--- config.mk ---
export PLATFORM = ihp-sg13g2
export DESIGN_NAME = layer_seq_router
export DESIGN_NICKNAME = d
export VERILOG_FILES = /design/src/rtl/lsr_pkg.sv /design/src/rtl/lsr_onehot_mux.sv /design/src/rtl/layer_seq_router.sv
export SDC_FILE = /design/constraint.sdc
export NUM_CORES = 1
export LEC_CHECK = 0
export BUFFER_PORTS_ARGS = -buffer_cell sg13g2_buf_4
export CAP_MARGIN = 0
export CORE_AREA = 30 30 376 379
export DETAILED_ROUTE_END_ITERATION = 8
export DIE_AREA = 0 0 406 409
export PLACE_DENSITY_LB_ADDON = 0.12
export SYNTH_ARGS = -nofsm -noshare
export SYNTH_HDL_FRONTEND = slang
export SYNTH_SLANG_ARGS = --single-unit
--- constraint.sdc ---
create_clock -name clk -period 1.5 [get_ports clk]
set_clock_uncertainty 0.05 [all_clocks]
set_input_delay 0.3 -clock clk [delete_from_list [all_inputs] [get_ports clk]]
set_output_delay 0.3 -clock clk [all_outputs]
set_load 0.02 [all_outputs]
--- src/rtl/lsr_pkg.sv ---
// Shared types and helpers for the CNN layer sequencer / router.
// Holds the FSM state encoding, layer-index width and the LeNet buffer maps.
package lsr_pkg;

    localparam int LIDX_W = 4;

    localparam logic [14:0] LENET_SRC_MAP = 15'h4688;
    localparam logic [14:0] LENET_DST_MAP = 15'h38D1;

    typedef enum logic [2:0] {
        S_IDLE,
        S_LOAD,
        S_RUN,
        S_DRAIN,
        S_FIN,
        S_ERR
    } lsr_state_e;

    // Returns field idx (w bits wide) of a packed per-layer map.
    function automatic int map_field(input logic [63:0] map, input int idx, input int w);
        logic [63:0] sh;
        sh = (map >> (idx * w)) & ((64'd1 << w) - 64'd1);
        return int'(sh);
    endfunction

endpackage

--- src/rtl/lsr_onehot_mux.sv ---
// N-way AND-OR bus selector; an all-zero select yields an all-zero output.
module lsr_onehot_mux #(
    parameter int N = 2,
    parameter int W = 8
) (
    input  logic [N-1:0]   sel_i,
    input  logic [N*W-1:0] data_i,
    output logic [W-1:0]   data_o
);

    always_comb begin
        data_o = '0;
        for (int i = 0; i < N; i++) begin
            data_o = data_o | (data_i[i*W +: W] & {W{sel_i[i]}});
        end
    end

endmodule

--- src/rtl/layer_seq_router.sv ---
// Table-driven layer sequencer and datapath router for the systolic CNN core.
// Optional per-layer cycle counter is built when LSR_PERF_CNT_EN is defined.
//
// state   | meaning
// IDLE    | waiting for start
// LOAD    | input RAM load pulse (mem_init), one cycle
// RUN     | layer k active, waiting for layer_done
// DRAIN   | holding layer k for DRAIN_CYC cycles
// FIN     | done pulse, one cycle
// ERR     | watchdog expired, waiting for start
module layer_seq_router
    import lsr_pkg::*;
#(
    parameter int DW         = 16,
    parameter int ROWS       = 4,
    parameter int COLS       = 4,
    parameter int NUM_LAYERS = 5,
    parameter int NUM_BUFS   = 4,
    parameter int BSEL_W     = 3,
    parameter logic [NUM_LAYERS*BSEL_W-1:0] SRC_MAP = LENET_SRC_MAP,
    parameter logic [NUM_LAYERS*BSEL_W-1:0] DST_MAP = LENET_DST_MAP,
    parameter int DRAIN_CYC  = 4,
    parameter logic [19:0] TIMEOUT = 20'd0
) (
    input  logic                             clk,
    input  logic                             rst_n,
    input  logic                             start,
    output logic                             busy,
    output logic                             done,
    output logic                             err,
    output logic [LIDX_W-1:0]                layer_index,
    output logic                             mem_init,
    output logic                             layer_start,
    input  logic                             layer_done,
    input  logic                             ra_en,
    input  logic                             wr_en,
    input  logic [(NUM_BUFS+1)*ROWS*DW-1:0]  src_data_i,
    input  logic [NUM_LAYERS*COLS*DW-1:0]    w_data_i,
    input  logic [NUM_LAYERS*COLS*DW-1:0]    b_data_i,
    output logic [ROWS*DW-1:0]               din_inf,
    output logic [COLS*DW-1:0]               din_weight,
    output logic [COLS*DW-1:0]               din_bias,
    output logic [NUM_BUFS:0]                buf_rd_en,
    output logic [NUM_BUFS-1:0]              buf_wr_en,
    output logic [NUM_LAYERS-1:0]            layer_en,
    output logic [NUM_LAYERS-1:0]            rom_rd_en
`ifdef LSR_PERF_CNT_EN
    ,
    output logic [31:0]                      layer_cycles,
    output logic                             layer_cycles_vld
`endif
);

    localparam logic [LIDX_W-1:0] LAST_K     = LIDX_W'(NUM_LAYERS - 1);
    localparam logic [15:0]       DRAIN_LOAD = (DRAIN_CYC > 0) ? 16'(DRAIN_CYC - 1) : 16'd0;
    localparam logic [19:0]       WD_LOAD    = TIMEOUT - 20'd1;

    lsr_state_e        state_q, state_d;
    logic [LIDX_W-1:0] k_q, k_d;
    logic [15:0]       drain_q, drain_d;
    logic [19:0]       wd_q, wd_d;
    logic              ls_q, ls_d;
    logic              layer_exit;

    always_ff @(posedge clk) begin
        if (!rst_n) begin
            state_q <= S_IDLE;
            k_q     <= '0;
            drain_q <= '0;
            wd_q    <= '0;
            ls_q    <= 1'b0;
        end else begin
            state_q <= state_d;
            k_q     <= k_d;
            drain_q <= drain_d;
            wd_q    <= wd_d;
            ls_q    <= ls_d;
        end
    end

    always_comb begin
        state_d    = state_q;
        k_d        = k_q;
        drain_d    = drain_q;
        wd_d       = wd_q;
        ls_d       = 1'b0;
        layer_exit = 1'b0;
        case (state_q)
            S_IDLE, S_ERR: begin
                if (start) state_d = S_LOAD;
            end
            S_LOAD: begin
                state_d = S_RUN;
                k_d     = '0;
                ls_d    = 1'b1;
                wd_d    = WD_LOAD;
            end
            S_RUN: begin
                // layer_done takes priority over a coincident watchdog expiry
                if (layer_done) begin
                    if (DRAIN_CYC == 0) begin
                        layer_exit = 1'b1;
                    end else begin
                        state_d = S_DRAIN;
                        drain_d = DRAIN_LOAD;
                    end
                end else if (TIMEOUT != 20'd0 && wd_q == 20'd0) begin
                    state_d = S_ERR;
                end else begin
                    wd_d = wd_q - 20'd1;
                end
            end
            S_DRAIN: begin
                if (drain_q == 16'd0) layer_exit = 1'b1;
                else                  drain_d = drain_q - 16'd1;
            end
            S_FIN:   state_d = S_IDLE;
            default: state_d = S_IDLE;
        endcase
        if (layer_exit) begin
            if (k_q == LAST_K) begin
                state_d = S_FIN;
            end else begin
                state_d = S_RUN;
                k_d     = k_q + 1'b1;
                ls_d    = 1'b1;
                wd_d    = WD_LOAD;
            end
        end
    end

    logic                  active;
    int                    src_idx, dst_idx;
    logic [NUM_BUFS:0]     src_oh;
    logic [NUM_BUFS-1:0]   dst_oh;
    logic [NUM_LAYERS-1:0] layer_oh;

    assign active = (state_q == S_RUN) || (state_q == S_DRAIN);

    // Out-of-range map fields fall back to input RAM / no write.
    always_comb begin
        src_idx = map_field(64'(SRC_MAP), int'(k_q), BSEL_W);
        dst_idx = map_field(64'(DST_MAP), int'(k_q), BSEL_W);
        if (src_idx > NUM_BUFS) src_idx = 0;
        if (dst_idx > NUM_BUFS) dst_idx = 0;
        for (int i = 0; i <= NUM_BUFS; i++) src_oh[i] = active && (src_idx == i);
        for (int i = 0; i < NUM_BUFS; i++)  dst_oh[i] = active && (dst_idx == i + 1);
        for (int i = 0; i < NUM_LAYERS; i++) layer_oh[i] = active && (int'(k_q) == i);
    end

    assign busy        = (state_q == S_LOAD) || active;
    assign done        = (state_q == S_FIN);
    assign err         = (state_q == S_ERR);
    assign mem_init    = (state_q == S_LOAD);
    assign layer_start = ls_q;
    assign layer_index = active ? k_q + 1'b1 : '0;
    assign buf_rd_en   = src_oh & {(NUM_BUFS+1){ra_en}};
    assign buf_wr_en   = dst_oh & {NUM_BUFS{wr_en}};
    assign layer_en    = layer_oh;
    assign rom_rd_en   = layer_oh & {NUM_LAYERS{ra_en}};

    lsr_onehot_mux #(.N(NUM_BUFS+1), .W(ROWS*DW)) u_mux_inf (
        .sel_i (src_oh),
        .data_i(src_data_i),
        .data_o(din_inf)
    );

    lsr_onehot_mux #(.N(NUM_LAYERS), .W(COLS*DW)) u_mux_weight (
        .sel_i (layer_oh),
        .data_i(w_data_i),
        .data_o(din_weight)
    );

    lsr_onehot_mux #(.N(NUM_LAYERS), .W(COLS*DW)) u_mux_bias (
        .sel_i (layer_oh),
        .data_i(b_data_i),
        .data_o(din_bias)
    );

`ifdef LSR_PERF_CNT_EN
    logic [31:0] pc_q, pc_lat_q;
    logic        pc_vld_q;

    // Count includes both the layer_start cycle and the layer_done cycle.
    always_ff @(posedge clk) begin
        if (!rst_n) begin
            pc_q     <= '0;
            pc_lat_q <= '0;
            pc_vld_q <= 1'b0;
        end else begin
            pc_vld_q <= 1'b0;
            if (ls_d)                    pc_q <= '0;
            else if (state_q == S_RUN)   pc_q <= pc_q + 32'd1;
            if (state_q == S_RUN && layer_done) begin
                pc_lat_q <= pc_q + 32'd1;
                pc_vld_q <= 1'b1;
            end
        end
    end

    assign layer_cycles     = pc_lat_q;
    assign layer_cycles_vld = pc_vld_q;
`endif

endmodule
==> results of run 1 <==
==> metal layers <==
metal | vias up | global-route usage (%) | share of wire, %
Metal1 | 7141 | - | -
Metal2 | 7540 | 27.50 | 51
Metal3 | 531 | 19.34 | 46
Metal4 | 13 | 0.1444 | 3.2
Metal5 | - | 0 | 0.080
==> cell usage in the layout (no fill, tap or decap), types with 7 or more instances in the layout <==
cell type  count
buf_8        132
nor2_1        16
buf_4       1181
a22oi_1      375
nand3_1       75
o21ai_1      140
inv_1         15
buf_16        40
nor2_2         7
buf_2         58
a21oi_1       12
tiehi         24
mux2_1       122
mux4_1         9
buf_1         99
dfrbpq_1      22
and2_1        14
nand2_1       77
==> critical path, cell delays in order, from the launching register on <==
cell and delay [ps]:
dfrbpq_1 170, nor2b_2 110, nand3b_1 100, buf_4 110
buf_8 80, nor2_2 100, buf_8 130, buf_16 80
buf_2 90, a22oi_1 150, o21ai_1 80, buf_4 140
==> state kept, by name (all words and copies together) (netlist names) <==
| register | count |
|---|---|
| drain_q | 16 |
| state_q | 3 |
| k_q | 4 |
| layer_start | 1 |
==> logic make-up after synthesis <==
family / after synthesis / synth area share [%]
muxes: 131 / 18.91
DFF: 24 / 8.695
and+or+nand+nor: 243 / 15.96
buffers and inverters: 164 / 14.83
xor gates and xnor gates: 3 / 0.3221
AOI/OAI and AO/OA: 537 / 41.24
other: 1 / 0.05368
==> power groups by stage <==
stage          logic [W]  registers, W  clock network [W]
2_1_floorplan   0.000830      0.000913                  0
4_1_cts          0.00312      0.000915           0.000705
6_report         0.00312      0.000916           0.000694
3_5_place_dp     0.00304      0.000922                  0
5_1_grt          0.00330      0.000918           0.000727
3_3_place_gp     0.00303      0.000922                  0
==> metrics by stage <==
step / instances / setup TNS [ps] / total power (W) / cell area [sq um]
floorplan: 1126 / 0 / 0.001743 / 13710
global placement: 2451 / -34090 / 0.003955 / 32880
detailed placement: 2453 / -35070 / 0.003964 / 32890
CTS: 2479 / -54820 / 0.004738 / 34300
global route: 2489 / -72310 / 0.004945 / 35150
finish: 2489 / -43510 / 0.004725 / 35150
==> cell type report <==
cell class / count / area, sq um
Clock buffer: 5 / 226.8
Fill cell: 8344 / 85040
Inverter: 17 / 96.16
Multi-Input combinational cell: 914 / 10390
Sequential cell: 24 / 1179
Tie cell: 24 / 174.2
Timing Repair Buffer: 1505 / 23090
==> worst max path at each step <==
stage / start / endpoint / cells past startpoint
floorplan: state_q[1] / rom_rd_en[2] / 9
global placement: state_q[1] / din_bias[46] / 6
detailed placement: state_q[1] / din_inf[39] / 11
CTS: state_q[1] / din_bias[46] / 10
global route: state_q[1] / din_weight[0] / 11
finish: state_q[1] / din_weight[31] / 11
==> repair_timing <==
action / CTS / global route
endpoints found under the setup margin: 213 / 219
endpoints found under the hold margin: 0 / 0
setup buffers: 24 / 17
pin swaps: 71 / 78
gates resized for setup: 136 / 72
==> results.toml, run 1 <==
[outcome]
status = "finished with violations"
failed_checks = "setup timing"

[pwr]
p_seq_share_pct = 19.4
comb_power_share_pct = 65.9
power_per_cell_area_nw_per_um2 = 134.4
power.switching_w = 0.001395
p_int_w = 0.003325
switching_share_pct = 29.52
leakagePower_nw = 5707
peakVddDrop_uv = 3493
pwr-share-clk_pct = 14.7

[clock_network]
cts_tree = "built"
cts.sinks = 24
ctsHoldBuffers = 0
cts_buffers = 5
clockBufferDepth = 2
insertion_delay_ps = 140
cts.htree.levels = 2
clk_pin_slew_ps = 20
root_buffer = "buf_16"

[floorplan]
die_w_microns = 406
die_area_sq_um = 166100
die_h_microns = 409
io_pins = 1186
start_util_pct = 11.26
taps = 0
core_area_sq_um = 120200
rows = 92

[placement]
gp_congestion = 0.7078
io_buffers = 1185
dp_hpwl_mm = 145.6
post-place-ws_ps = -415.8

[grt]
grt_pass1_wl_mm = 192.7
antenna_found_initial = 0
grt_max_degree = 9
grtUsageTotal_pct = 11.55
overflow = 0
grt_pass1_vias = 16000

[synth]
ys_seq_area_share_pct = 8.695
yosysWarnings = 1
synth.top_cells.by_count = "a22oi_1 (375), o21ai_1 (140), mux2_1 (122)"
synth_top_area_cell = "a22oi_1"
netlist_area_sq_um = 13540
ys_ff_latch = 24
synth_top_area_share_pct = 30.09
syn_inst = 1103
synth_cell_types = 37
ys_chip_area_sq_um = 13520
synthTopCellsByArea = "a22oi_1 (30%), mux2_1 (16%), o21ai_1 (9.4%)"
syn_avg_cell_area_sq_um = 12.27
ys.flop_type = "dfrbpq_1"
yosysMostFrequentCell = "a22oi_1"

[timing]
hold_violations = 0
drv_fanout = 0
max_freq_mhz = 546.6
timing.final.crit_share_pct = 122.0
hold_ws_ps = 246.0
tightest_slew_ps = 263.0
drv_slew = 0
setup_viol = 205
rsz0062_at_grt = "true"
max_slew_margin_pct = 89.51
finalCriticalPeriod_ps = 1829
fin_ws_ps = -329.4

[drt]
drcViolationCount = 0
wl_mm = 155.7
ant_nets = 0
drt-wirelength-per-cell_microns = 62.54
via_per_inst = 6.117
wl_metal2_mm = 78.72
wl_metal4_mm = 4.966
drt-pass1-iter-count = 5
dr_total_vias = 15230
drt_iter0_markers = 976
wl_metal3_mm = 71.84

[hold_path]
min_path_type = "register to register"
worstHoldPathCells = 2
min_to = "drain_q[15]"
hp-start = "drain_q[15]"

[worst_setup_path]
worstSetupPathType = "register to output port"
end_kind = "output port"
path_max_fanout = 6
regToRegEndpoint = "drain_q[11]"
reg2reg_from = "state_q[1]"
reg2reg_depth = 8
cp-start-kind = "register"
reg2reg_setup_slack_ps = 140
crit_arrival_ps = 1480
required_ps = 1150

[job]
drv_cap = 0

[finish]
final_nets = 3457
antenna_cells = 0
syn_to_final_growth_pct = 159.7
final_core_util_pct = 29.25
layout-drive-gt1-share_pct = 57.93
No activity file was read; power rests on OpenSTA's default activity.
==> inputs of run 2 (changes only) <==
--- a/config.mk
+++ b/config.mk
@@ -7,10 +7,11 @@
 export LEC_CHECK = 0
 export BUFFER_PORTS_ARGS = -buffer_cell sg13g2_buf_4
 export CAP_MARGIN = 0
-export CORE_AREA = 30 30 376 379
+export CORE_AREA = 30 30 373 376
 export DETAILED_ROUTE_END_ITERATION = 8
-export DIE_AREA = 0 0 406 409
+export DIE_AREA = 0 0 403 406
 export PLACE_DENSITY_LB_ADDON = 0.12
+export SLEW_MARGIN = 0
 export SYNTH_ARGS = -nofsm -noshare
 export SYNTH_HDL_FRONTEND = slang
 export SYNTH_SLANG_ARGS = --single-unit
==> run 2 against run 1 <==
  * The run still ends with setup timing unresolved
  * Sequential power is essentially flat
  * Sequential share of layout area down 0.15 points
  * Count of clock-buffer cells in the layout did not move
  * Via count up 0.30%
  * Design area rose by 4.7%
  * Global-route usage is 0.18 points higher
  * Critical path depth up 2
  * Hold slack lost 5.7 ps
  * First-iteration DRC count decreased by 3.4%
  * Critical path type unchanged
==> results.toml, run 2 (synthesis results as in run 1) <==
[worst_setup_path]
crit_arrival_ps = 1430
reg2reg_setup_slack_ps = 50
reg2reg_from = "state_q[1]"
path_max_fanout = 8
required_ps = 1150
worstSetupPathType = "register to output port"
cp-start-kind = "register"
reg2reg_depth = 17
end_kind = "output port"
regToRegEndpoint = "drain_q[8]"

[clock_network]
cts_tree = "built"
clockBufferDepth = 2
cts.sinks = 24
root_buffer = "buf_16"
clk_pin_slew_ps = 20
cts_buffers = 5
insertion_delay_ps = 140
cts.htree.levels = 2

[finish]
layout-drive-gt1-share_pct = 58.37
seq_area_sq_um = 1179
multi_input_area_sq_um = 10380
fill_cells = 8044
top_regs = "drain_q (16), k_q (4), state_q (3)"
antenna_cells = 0
largest_reg_flops = 16
design_area_sq_um = 36790
layout.cells.non_filler = 2539
largest-register = "drain_q"
final_common_cell = "buf_4"
final_nets = 3507
syn_to_final_growth_pct = 171.8
layout_common_cells = "buf_4 (1177), a22oi_1 (375), buf_8 (144)"

[drt]
drt-wirelength-per-cell_microns = 61.31
drcViolationCount = 0
via_per_inst = 6.014
drt_iter0_markers = 943
ant_nets = 0
dr_total_vias = 15270
drt-pass1-iter-count = 5
wl_mm = 155.7

[hold_path]
worstHoldPathCells = 2
min_path_type = "register to register"
min_to = "drain_q[15]"
hp-start = "drain_q[15]"

[floorplan]
die_w_microns = 403
rows = 91
die_h_microns = 406
core_area_sq_um = 117900
start_util_pct = 11.48
taps = 0
die_area_sq_um = 163600
io_pins = 1186

[placement]
dp_hpwl_mm = 145.1
io_buffers = 1185
gp_congestion = 0.7055
place_area_sq_um = 33090
placed_cells = 2469

[timing]
max_freq_mhz = 561.1
fin_ws_ps = -282.3
rsz0062_at_grt = "true"
tightest_slew_ps = 281.6
timing.final.crit_share_pct = 118.8
drv_slew = 0
hold_violations = 0
max_slew_margin_pct = 88.77
setup_viol = 211
drv_fanout = 0
finalCriticalPeriod_ps = 1782

[grt]
grt_pass1_wl_mm = 192.6
antenna_found_initial = 0
overflow = 0
grt_max_degree = 9
grt_pass1_vias = 16170
grtUsageTotal_pct = 11.72

[pwr]
fin_total_pwr_w = 0.004796
peakVddDrop_uv = 6582
power_per_cell_area_nw_per_um2 = 130.4
leakagePower_nw = 5519

[job]
drv_cap = 0

[outcome]
failed_checks = "setup timing"
status = "finished with violations"
## run 2: routing by layer
layer	part of all wire (%)	wire [microns]	global-route usage [%]	vias to the layer above
Metal4	2.5	3929	0.3210	9
Metal1	-	-	-	7240
Metal5	0.077	120	0.02924	-
Metal2	52	80590	28.03	7623
Metal3	46	71020	19.30	398
## run 2: layout make-up
cell class                 instances  share of cell area [%]
sequential                        24                   3.206
multi-input combinational        914                   28.23
timing repair buffer            1555                   67.21
inverter                          17                  0.2663
tie                               24                  0.4735
clock buffer                       5                  0.6165
## run 2: power by group
group / internal [W] / total [W] / switching, W
logic: 0.00199 / 0.00319 / 0.00119
registers: 0.000899 / 0.000917 / 0.0000175
clock network: 0.000485 / 0.000693 / 0.000203
## run 2: worst max path at each step
stage,from,end,slack [ps],depth (start not counted)
2_1_floorplan,state_q[1],rom_rd_en[2],7,9
3_3_place_gp,state_q[1],din_weight[8],-320,7
3_5_place_dp,state_q[1],din_weight[8],-380,7
4_1_cts,state_q[1],din_inf[7],-310,12
5_1_grt,state_q[1],din_weight[8],-410,11
6_report,state_q[1],din_inf[35],-280,13
## run 2: what timing repair did
item / CTS / global route
hold buffers: 0 / 0
pin swaps: 115 / 129
endpoints found under the setup margin: 213 / 218
gates resized for setup: 137 / 170
setup buffers: 38 / 48
## run 2: worst max-delay path, stage by stage, from the launching register on
cell      delay [ps]
dfrbpq_2         180
buf_2             80
buf_8             70
nand2b_2          50
buf_1             80
nor2_2           100
buf_8            140
buf_8             90
buf_16            70
buf_4            110
buf_8             80
a22oi_1           80
nand3_1           60
buf_4            110
## run 2: through the flow
stage | hold WS, ps | setup WS (ps) | TNS (ps) | utilization [%]
5_1_grt | 263.4 | -406.1 | -69720 | 31.21
4_1_cts | 245.5 | -312.1 | -49450 | 29.56
2_1_floorplan | 213.1 | 6.789 | 0 | -
3_5_place_dp | 238.6 | -381.2 | -46890 | 28.07
3_3_place_gp | 237.3 | -324.6 | -38800 | 28.05
6_report | 240.2 | -282.3 | -43940 | 31.21
